File: src/rtl/mod_74xx_pkg.sv
`default_nettype none
// ============================================================================
// Module      : mod_74xx_pkg
// Description : Shared definitions for the 74xx counter family: count
//               direction encodings and the terminal-value helper.
// Contents    : DIR_UP / DIR_DOWN - levels of the U_D direction pin
//               f_term_val()      - terminal (highest) count for a modulus
// Revision    : 1.0 - initial release
// ============================================================================
package mod_74xx_pkg;

    localparam logic DIR_UP   = 1'b1;
    localparam logic DIR_DOWN = 1'b0;

    // Highest state of a modulus-N counter; an up count wraps from here to 0
    // and a down count wraps from 0 back to here.
    function automatic int unsigned f_term_val(input int unsigned modulus);
        return modulus - 1;
    endfunction

endpackage : mod_74xx_pkg
`default_nettype wire

File: src/rtl/mod_74xx_next_cnt.sv
`default_nettype none
// ============================================================================
// Module      : mod_74xx_next_cnt
// Description : Combinational next-count function for a modulus-N up/down
//               counter. The terminal flag drives both the wrap decision and
//               the ripple-carry output in the parent.
// Ports       : i_q        - current count
//               i_u_d      - direction (1 = up, 0 = down)
//               o_next     - count after one step in direction i_u_d
//               o_terminal - i_q is the terminal state for direction i_u_d
// Revision    : 1.0 - initial release
// ============================================================================
module mod_74xx_next_cnt
    import mod_74xx_pkg::*;
#(
    parameter int unsigned WIDTH   = 4,
    parameter int unsigned MODULUS = 2**WIDTH
) (
    input  logic [WIDTH-1:0] i_q,
    input  logic             i_u_d,
    output logic [WIDTH-1:0] o_next,
    output logic             o_terminal
);

    localparam logic [WIDTH-1:0] c_TERM_VAL = WIDTH'(f_term_val(MODULUS));
    localparam logic [WIDTH-1:0] c_ZERO     = '0;
    localparam logic [WIDTH-1:0] c_ONE      = WIDTH'(1);

    always_comb begin
        o_next     = i_q;
        o_terminal = 1'b0;
        if (i_u_d == DIR_UP) begin
            o_terminal = (i_q == c_TERM_VAL);
            // A loaded value above the terminal value is never equal to it,
            // so it climbs to all-ones and wraps to 0 through the natural
            // binary overflow of the adder.
            o_next     = o_terminal ? c_ZERO : (i_q + c_ONE);
        end else begin
            o_terminal = (i_q == c_ZERO);
            o_next     = o_terminal ? c_TERM_VAL : (i_q - c_ONE);
        end
    end

endmodule : mod_74xx_next_cnt
`default_nettype wire

File: src/rtl/mod_74x169_n.sv
`default_nettype none
// ============================================================================
// Module      : mod_74x169_n
// Description : Parametrised synchronous presettable binary up/down counter
//               with 74x169-style pins. Cascade stages by feeding RCO of one
//               stage into ENT of the next.
// Ports       : CLK    - clock, all state changes on the rising edge
//               CLR_N  - synchronous clear, active low (highest priority)
//               LOAD_N - synchronous parallel load of D, active low
//               ENP    - count enable P (does not affect RCO)
//               ENT    - count enable T (gates RCO, cascade input)
//               U_D    - direction, 1 = up, 0 = down
//               D      - parallel load data
//               Q      - registered count
//               RCO    - ripple carry out, combinational from Q/ENT/U_D
// Revision    : 1.0 - initial release
// ============================================================================
module mod_74x169_n #(
    parameter int unsigned WIDTH   = 4,
    parameter int unsigned MODULUS = 2**WIDTH
) (
    input  logic             CLK,
    input  logic             CLR_N,
    input  logic             LOAD_N,
    input  logic             ENP,
    input  logic             ENT,
    input  logic             U_D,
    input  logic [WIDTH-1:0] D,
    output logic [WIDTH-1:0] Q,
    output logic             RCO
);

    logic [WIDTH-1:0] r_q;
    logic [WIDTH-1:0] w_next;
    logic             w_terminal;

    mod_74xx_next_cnt #(
        .WIDTH   (WIDTH),
        .MODULUS (MODULUS)
    ) u_next_cnt (
        .i_q        (r_q),
        .i_u_d      (U_D),
        .o_next     (w_next),
        .o_terminal (w_terminal)
    );

    always_ff @(posedge CLK) begin
        if (!CLR_N) begin
            r_q <= '0;
        end else if (!LOAD_N) begin
            r_q <= D;
        end else if (ENP && ENT) begin
            r_q <= w_next;
        end
    end

    assign Q   = r_q;
    // Not registered: a downstream stage must see the carry in the same
    // cycle so the whole chain steps on one edge.
    assign RCO = ENT & w_terminal;

endmodule : mod_74x169_n
`default_nettype wire
File: config.mk
export PLATFORM = ihp-sg13g2
export DESIGN_NAME = mod_74x169_n
export DESIGN_NICKNAME = d
export VERILOG_FILES = /design/src/rtl/mod_74xx_pkg.sv /design/src/rtl/mod_74xx_next_cnt.sv /design/src/rtl/mod_74x169_n.sv
export SDC_FILE = /design/constraint.sdc
export NUM_CORES = 1
export LEC_CHECK = 0
export ABC_AREA = 1
export BUFFER_PORTS_ARGS = -buffer_cell sg13g2_buf_4
export CAP_MARGIN = 20
export CORE_AREA = 18 18 81 84
export CTS_CLUSTER_DIAMETER = 50
export DETAILED_ROUTE_END_ITERATION = 8
export DIE_AREA = 0 0 99 102
export GPL_TIMING_DRIVEN = 0
export MAX_ROUTING_LAYER = Metal4
export PLACE_DENSITY = 0.3
export SYNTH_ARGS = -nofsm -noshare
export SYNTH_HDL_FRONTEND = slang
export SYNTH_SLANG_ARGS = --single-unit
File: constraint.sdc
create_clock -name CLK -period 0.89 [get_ports CLK]
set_input_delay 0.178 -clock CLK [delete_from_list [all_inputs] [get_ports CLK]]
set_output_delay 0.178 -clock CLK [all_outputs]
set_load 0.05 [all_outputs]
==> results of run 1 <==
-- placed cells by master (no fill, tap or decap), types with 2 or more instances in the layout --
cell type / netlist / routed
sg13g2_a21oi_1: 6 / 5
sg13g2_o21ai_1: 3 / 3
sg13g2_buf_1: 0 / 8
sg13g2_tiehi: 1 / 4
sg13g2_nand3_1: 7 / 7
sg13g2_buf_2: 0 / 4
sg13g2_nand4_1: 2 / 2
sg13g2_a22oi_1: 2 / 2
sg13g2_nand2_1: 9 / 9
sg13g2_dfrbpq_2: 0 / 3
sg13g2_buf_4: 0 / 13
sg13g2_inv_1: 8 / 8
sg13g2_nor2_1: 2 / 2
-- cell families after synthesis --
family          share of synthesized area, %
flops                                  36.01
other cells                            1.334
buf+inv                                8.001
compound gates                         18.99
simple gates                           35.67
-- final timing paths --
kind | startpoint | endpoint | slack (ns) | depth (start not counted)
worst max-delay path | Q[1] | RCO | -0.07 | 5
worst min-delay path | CLR_N | Q[2] | 0.24 | 3
worst max register to register | Q[0] | Q[2] | 0.04 | 7
worst min register to register | Q[3] | Q[3] | 0.39 | 2
-- routing by layer --
layer,GRT usage [%],vias to the layer above,wire [um]
Metal3,4.013,4,705
Metal5,-,-,0
Metal1,-,215,-
Metal2,5.219,173,745
Metal4,0,0,15
-- worst min-delay path, cell delays in order --
cell            delay (ns)
sg13g2_buf_4          0.06
sg13g2_inv_1          0.06
sg13g2_a21oi_1        0.04
-- per-stage QoR --
stage           TNS, ns  total power [mW]
6_report       -0.06678            0.5328
5_1_grt         -0.2584            0.5634
4_1_cts         -0.2003            0.5320
3_5_place_dp   -0.05034            0.3994
3_3_place_gp   -0.04553            0.4013
2_1_floorplan  -0.05801            0.3426
-- cell type report --
class / count / area (um^2) / area share (%)
timing repair buffer: 22 / 272.2 / 30.80
multi-input combinational: 34 / 303.0 / 34.29
clock buffer: 4 / 34.47 / 3.901
tie: 4 / 29.03 / 3.285
sequential: 4 / 201.4 / 22.79
inverter: 8 / 43.55 / 4.928
-- synth_stat cells, drive strengths merged --
library cell and count:
a21oi 6, nand2 9, inv 8, nand3 7, tiehi 1, nor2b 1
nor2 3, o21ai 3, nand4 2, a22oi 2, dfrbpq 4, nor3 1
-- power by group through the flow --
stage | Combinational, mW | Clock (mW) | Sequential (mW)
6_report | 0.141 | 0.123 | 0.270
5_1_grt | 0.157 | 0.136 | 0.271
4_1_cts | 0.138 | 0.124 | 0.270
3_5_place_dp | 0.122 | 0 | 0.277
3_3_place_gp | 0.123 | 0 | 0.278
2_1_floorplan | 0.0486 | 0 | 0.294
-- what timing repair did --
item	CTS	global route
gates resized for setup	1	1
setup endpoints to repair	1	5
setup buffers	8	3
gates cloned	0	0
pin swaps	1	6
==> impl_metrics.prom, run 1 <==
# TYPE chip_impl_metric gauge
chip_impl_metric{name="worst_setup_hold_path_clk_slew",unit="ns"} 0.03
chip_impl_metric{name="detail_route.wl_per_cell",unit="um"} 19.30
chip_impl_metric{name="timing.critical_path.slowest_cell_delay",unit="ns"} 0.20
chip_impl_metric{name="initial_utilization",unit="%"} 13.57
chip_impl_metric{name="fin_worst_hold_slack",unit="ns"} 0.2358
chip_impl_metric{name="fanout_violations",unit=""} 0
chip_impl_metric{name="route.final.wire_length",unit="um"} 1467
chip_impl_metric{name="final_antenna_net_count",unit=""} 0
chip_impl_metric{name="hold_viol",unit=""} 0
chip_impl_metric{name="rows",unit=""} 17
chip_impl_metric{name="place.detailed.instances",unit=""} 64
chip_impl_info{name="main_area_contributors_after_synthesis",value="sg13g2_dfrbpq_1 (36%), sg13g2_nand2_1 (12%), sg13g2_nand3_1 (12%)"} 1
chip_impl_metric{name="maxCapViolations",unit=""} 0
chip_impl_info{name="ordered_list_of_cells_on_the_worst_path",value="nand4_1, inv_1, o21ai_1, a21oi_2, buf_8"} 1
chip_impl_metric{name="antenna_violations_before_repair",unit=""} 0
chip_impl_metric{name="psw",unit="mW"} 0.1299
chip_impl_metric{name="p_comb_share",unit="%"} 26.4
chip_impl_metric{name="ioPinCount",unit=""} 15
chip_impl_metric{name="vdd_drop_max",unit="uV"} 4700
chip_impl_metric{name="post_synth_instance_area",unit="um^2"} 544.3
chip_impl_info{name="path_class",value="flip-flop to primary output"} 1
chip_impl_metric{name="fp.dieH",unit="um"} 102
chip_impl_metric{name="globalRouteOverflowTotal",unit=""} 0
chip_impl_metric{name="area_growth",unit="%"} 62.33
chip_impl_info{name="rsz0062_at_grt",value="true"} 1
chip_impl_info{name="cts_tree",value="built"} 1
chip_impl_info{name="clock_tree.root_cell",value="sg13g2_buf_2"} 1
chip_impl_metric{name="final_core_utilization",unit="%"} 22.04
chip_impl_metric{name="synth-seq-cells",unit=""} 4
chip_impl_info{name="startpoint_type",value="flip-flop"} 1
chip_impl_metric{name="synth_area_per_cell",unit="um^2"} 11.58
chip_impl_info{name="end_kind",value="primary output"} 1
chip_impl_metric{name="hpwlAfterDp",unit="um"} 1197
chip_impl_metric{name="cp_max_fanout",unit=""} 5
chip_impl_metric{name="worstPathBufferInverterCount",unit=""} 2
chip_impl_metric{name="vias_in_the_first_global_route",unit=""} 444
chip_impl_info{name="worst_hold_path_type",value="input port to flip-flop"} 1
chip_impl_metric{name="drt_first_pass_iters",unit=""} 4
chip_impl_metric{name="tap-cell-count",unit=""} 0
chip_impl_info{name="slowest_stage",value="sg13g2_dfrbpq_2"} 1
chip_impl_metric{name="synthDistinctLibCells",unit=""} 13
chip_impl_metric{name="layout-drive-gt1-share",unit="%"} 30.26
chip_impl_metric{name="required_time_worst_endpoint",unit="ns"} 0.71
chip_impl_info{name="critical-path-top-delay-family",value="flip-flops"} 1
chip_impl_metric{name="cts_buffer_depth",unit=""} 2
chip_impl_metric{name="detailedRoute.firstIterationViolations",unit=""} 26
chip_impl_metric{name="design.die.area",unit="um^2"} 10100
chip_impl_metric{name="pin_count_of_the_biggest_net_entering_global_routing",unit=""} 7
chip_impl_metric{name="detail_route.drc_violations",unit=""} 0
chip_impl_metric{name="cts_num_sinks",unit=""} 4
chip_impl_metric{name="finalNetCount",unit=""} 87
chip_impl_metric{name="cts_inserted_buffers",unit=""} 3
chip_impl_metric{name="final_count_of_pins_violating_max_slew",unit=""} 0
chip_impl_metric{name="flip_flop_count_of_the_largest_register_all_copies_and_words_added",unit=""} 4
chip_impl_metric{name="post-route-cell-area",unit="um^2"} 883.6
chip_impl_metric{name="finalSetupViolations",unit=""} 1
chip_impl_metric{name="fin_cells",unit=""} 76
chip_impl_info{name="status",value="finished, violations left"} 1
chip_impl_metric{name="ys_warn_count",unit=""} 1
chip_impl_metric{name="global_route.usage.total",unit="%"} 3.153
chip_impl_metric{name="die_width",unit="um"} 99
chip_impl_metric{name="timing.fmax",unit="GHz"} 1.045
chip_impl_metric{name="place.gp.congestion",unit=""} 0.6049
chip_impl_metric{name="sw_frac_of_total",unit="%"} 24.38
chip_impl_metric{name="detailroute.via_count",unit=""} 392
chip_impl_metric{name="power_report.internal_total",unit="mW"} 0.4027
chip_impl_metric{name="post-place-ws",unit="ns"} -0.05034
chip_impl_metric{name="synth_cells",unit=""} 47
chip_impl_metric{name="post_cts_hold_buffer_count",unit=""} 0
chip_impl_metric{name="htree_levels",unit=""} 1
chip_impl_metric{name="grt_pass1_wl",unit="um"} 2433
chip_impl_metric{name="setup_slack",unit="ns"} -0.06678
chip_impl_metric{name="timing_worst_slew_pin_value",unit="ns"} 0.1604
chip_impl_metric{name="slew_headroom",unit="%"} 93.60
chip_impl_metric{name="fin_skew",unit="ns"} 0.003480
chip_impl_metric{name="placement.io_buffers",unit=""} 14
chip_impl_metric{name="placedInstanceArea",unit="um^2"} 780.2
chip_impl_metric{name="fraction_of_power_consumed_by_the_clock_network",unit="%"} 23.0
chip_impl_metric{name="n_antenna_cell",unit=""} 0
chip_impl_metric{name="num-fill-cells",unit=""} 315
chip_impl_metric{name="period_share",unit="%"} 107.5
chip_impl_metric{name="post-route-min-period",unit="ns"} 0.9568
chip_impl_metric{name="synth_largest_type_area_fraction",unit="%"} 36.01
chip_impl_metric{name="coreArea",unit="um^2"} 4010
chip_impl_metric{name="leakage",unit="nW"} 194.6
chip_impl_metric{name="detail_route.vias_per_cell",unit=""} 5.158
chip_impl_metric{name="synth-seq-area-share",unit="%"} 36.01
chip_impl_metric{name="power.density",unit="nW/um^2"} 603.0
chip_impl_metric{name="worstSkewPairLatency",unit="ns"} 0.13
chip_impl_metric{name="power.sequential.fraction",unit="%"} 50.6
chip_impl_info{name="yosysTopAreaCell",value="sg13g2_dfrbpq_1"} 1
chip_impl_metric{name="cp.arrival",unit="ns"} 0.78
chip_impl_info{name="failing_checks",value="negative setup slack"} 1
(Power assumes the default switching activity.)
==> inputs of run 2 (changes only) <==
--- a/config.mk
+++ b/config.mk
@@ -15,6 +15,8 @@
 export GPL_TIMING_DRIVEN = 0
 export MAX_ROUTING_LAYER = Metal4
 export PLACE_DENSITY = 0.3
+export SETUP_SLACK_MARGIN = 0.1
+export SLEW_MARGIN = 10
 export SYNTH_ARGS = -nofsm -noshare
 export SYNTH_HDL_FRONTEND = slang
 export SYNTH_SLANG_ARGS = --single-unit
==> impl_metrics.prom, run 2 (synthesis gave the netlist of run 1 again) <==
# TYPE chip_impl_metric gauge
chip_impl_metric{name="place.gp.congestion",unit=""} 0.6586
chip_impl_metric{name="detailroute.via_count",unit=""} 383
chip_impl_metric{name="fin_skew",unit="ns"} 0.005010
chip_impl_metric{name="worst_r2r_path_depth",unit=""} 8
chip_impl_info{name="path_class",value="flip-flop to primary output"} 1
chip_impl_metric{name="power_report.internal_total",unit="mW"} 0.4141
chip_impl_metric{name="finalNetCount",unit=""} 88
chip_impl_metric{name="setup_slack",unit="ns"} -0.1003
chip_impl_metric{name="sequential_cell_area",unit="um^2"} 201.4
chip_impl_metric{name="cts_num_sinks",unit=""} 4
chip_impl_metric{name="detail_route.drc_violations",unit=""} 0
chip_impl_metric{name="cts_inserted_buffers",unit=""} 3
chip_impl_metric{name="grt_pass1_wl",unit="um"} 2390
chip_impl_metric{name="ioPinCount",unit=""} 15
chip_impl_metric{name="sw_frac_of_total",unit="%"} 25.18
chip_impl_info{name="clock_tree.root_cell",value="sg13g2_buf_2"} 1
chip_impl_metric{name="n_antenna_cell",unit=""} 0
chip_impl_metric{name="die_width",unit="um"} 99
chip_impl_metric{name="grt_metal2_use",unit="%"} 5.736
chip_impl_metric{name="final_count_of_pins_violating_max_slew",unit=""} 0
chip_impl_metric{name="num-fill-cells",unit=""} 303
chip_impl_metric{name="power.sequential.fraction",unit="%"} 48.7
chip_impl_metric{name="htree_levels",unit=""} 1
chip_impl_metric{name="tap-cell-count",unit=""} 0
chip_impl_metric{name="finalSetupTns",unit="ns"} -0.1699
chip_impl_metric{name="p_comb_share",unit="%"} 27.7
chip_impl_metric{name="drt_first_pass_iters",unit=""} 2
chip_impl_metric{name="antenna_violations_before_repair",unit=""} 0
chip_impl_metric{name="final_core_utilization",unit="%"} 23.35
chip_impl_info{name="layout.cells.most_common_list",value="sg13g2_buf_4 (10), sg13g2_nand2_1 (9), sg13g2_inv_1 (8)"} 1
chip_impl_metric{name="required_time_worst_endpoint",unit="ns"} 0.71
chip_impl_metric{name="post-route-min-period",unit="ns"} 0.9903
chip_impl_info{name="global_route.peak_usage_layer",value="Metal2"} 1
chip_impl_metric{name="cp_max_fanout",unit=""} 4
chip_impl_metric{name="power.density",unit="nW/um^2"} 591.5
chip_impl_metric{name="leakage",unit="nW"} 195.8
chip_impl_metric{name="timing_worst_slew_pin_value",unit="ns"} 0.1598
chip_impl_metric{name="layout-drive-gt1-share",unit="%"} 32.47
chip_impl_metric{name="area_growth",unit="%"} 72.00
chip_impl_metric{name="design.die.area",unit="um^2"} 10100
chip_impl_metric{name="vdd_drop_max",unit="uV"} 3576
chip_impl_info{name="failing_checks",value="negative setup slack"} 1
chip_impl_info{name="worst_hold_path_type",value="input port to flip-flop"} 1
chip_impl_metric{name="number_of_cells_traversed_by_the_worst_hold_path",unit=""} 3
chip_impl_info{name="hold_path_end",value="Q[3]"} 1
chip_impl_metric{name="finalSetupViolations",unit=""} 2
chip_impl_info{name="end_kind",value="primary output"} 1
chip_impl_metric{name="multi_input_comb_area",unit="um^2"} 303.0
chip_impl_info{name="final_common_cell",value="sg13g2_buf_4"} 1
chip_impl_info{name="critical_path.reg2reg.endpoint",value="Q[3]"} 1
chip_impl_metric{name="fraction_of_power_consumed_by_the_clock_network",unit="%"} 23.6
chip_impl_info{name="hold_start",value="CLR_N"} 1
chip_impl_info{name="r2r_startpoint",value="Q[0]"} 1
chip_impl_info{name="startpoint_type",value="flip-flop"} 1
chip_impl_metric{name="psw",unit="mW"} 0.1395
chip_impl_metric{name="use_metal4",unit="%"} 0
chip_impl_metric{name="detail_route.wl_per_cell",unit="um"} 20.53
chip_impl_metric{name="initial_utilization",unit="%"} 13.57
chip_impl_metric{name="slew_headroom",unit="%"} 93.63
chip_impl_metric{name="flip_flop_count_of_the_largest_register_all_copies_and_words_added",unit=""} 4
chip_impl_info{name="cts_tree",value="built"} 1
chip_impl_metric{name="hold_viol",unit=""} 0
chip_impl_metric{name="final_antenna_net_count",unit=""} 0
chip_impl_metric{name="rows",unit=""} 17
chip_impl_metric{name="route.final.wire_length",unit="um"} 1581
chip_impl_metric{name="period_share",unit="%"} 111.3
chip_impl_metric{name="placement.io_buffers",unit=""} 14
chip_impl_metric{name="coreArea",unit="um^2"} 4010
chip_impl_info{name="rsz0062_at_grt",value="true"} 1
chip_impl_metric{name="detailedRoute.firstIterationViolations",unit=""} 13
chip_impl_metric{name="fanout_violations",unit=""} 0
chip_impl_metric{name="globalRouteOverflowTotal",unit=""} 0
chip_impl_metric{name="cp.arrival",unit="ns"} 0.81
chip_impl_metric{name="fp.dieH",unit="um"} 102
chip_impl_metric{name="post-place-ws",unit="ns"} -0.05365
chip_impl_info{name="status",value="finished, violations left"} 1
chip_impl_metric{name="global_route.usage.total",unit="%"} 3.240
chip_impl_metric{name="timing.fmax",unit="GHz"} 1.010
chip_impl_metric{name="pin_count_of_the_biggest_net_entering_global_routing",unit=""} 7
chip_impl_metric{name="cts_buffer_depth",unit=""} 2
chip_impl_metric{name="maxCapViolations",unit=""} 0
chip_impl_metric{name="reg2reg_setup_slack",unit="ns"} -0.07
chip_impl_metric{name="hpwlAfterDp",unit="um"} 1240
chip_impl_metric{name="grt_use_metal3",unit="%"} 3.828
chip_impl_metric{name="vias_in_the_first_global_route",unit=""} 392
chip_impl_metric{name="detail_route.vias_per_cell",unit=""} 4.974
chip_impl_metric{name="worstSkewPairLatency",unit="ns"} 0.15
chip_impl_metric{name="worst_setup_hold_path_clk_slew",unit="ns"} 0.03
[run 2: layer usage]
layer | wire [um] | part of all wire (%)
Metal5 | 0 | 0
Metal4 | 0 | 0
Metal3 | 746 | 47
Metal2 | 834 | 53
[run 2: metrics by stage]
step | area, um^2 | hold WS, ns | power (mW) | instances
floorplan | 577.0 | 0.2809 | 0.3426 | 50
global placement | 780.2 | 0.3396 | 0.4009 | 64
detailed placement | 780.2 | 0.3328 | 0.3995 | 64
CTS | 883.6 | 0.2318 | 0.5425 | 75
global route | 936.2 | 0.2347 | 0.5822 | 77
finish | 936.2 | 0.2261 | 0.5538 | 77
[run 2: worst max-delay path, cell delays in order, from the launching register on]
cell and delay, ns:
sg13g2_dfrbpq_2 0.21, sg13g2_nand4_1 0.13, sg13g2_inv_1 0.06, sg13g2_o21ai_1 0.07, sg13g2_a21oi_2 0.09, sg13g2_buf_8 0.11
[run 2: how the worst max path moves through the flow]
stage	start	endpoint
floorplan	Q[1]	RCO
global placement	U_D	RCO
detailed placement	U_D	RCO
CTS	Q[0]	RCO
global route	Q[0]	RCO
finish	Q[0]	RCO
[run 2: power groups by stage]
| stage | combinational, mW | sequential [mW] | clock [mW] |
|---|---|---|---|
| floorplan | 0.0486 | 0.294 | 0 |
| global placement | 0.123 | 0.278 | 0 |
| detailed placement | 0.122 | 0.277 | 0 |
| CTS | 0.141 | 0.270 | 0.132 |
| global route | 0.166 | 0.271 | 0.145 |
| finish | 0.153 | 0.270 | 0.131 |
[run 2: cell type report]
class                   instances  share of cell area, %
repair buffers                 23                  34.69
flip-flops and latches          4                  21.51
tie cells                       4                  3.101
clock buffers                   4                  3.682
multi-input cells              34                  32.36
inverters                       8                  4.651
[run 2: repair_timing]
| action | 4_1_cts | 5_1_grt |
|---|---|---|
| endpoints found under the hold margin | 0 | 0 |
| setup buffers | 7 | 2 |
| hold buffers | 0 | 0 |
| pin swaps | 2 | 3 |
| gates resized for setup | 2 | 6 |
| endpoints found under the setup margin | 2 | 7 |
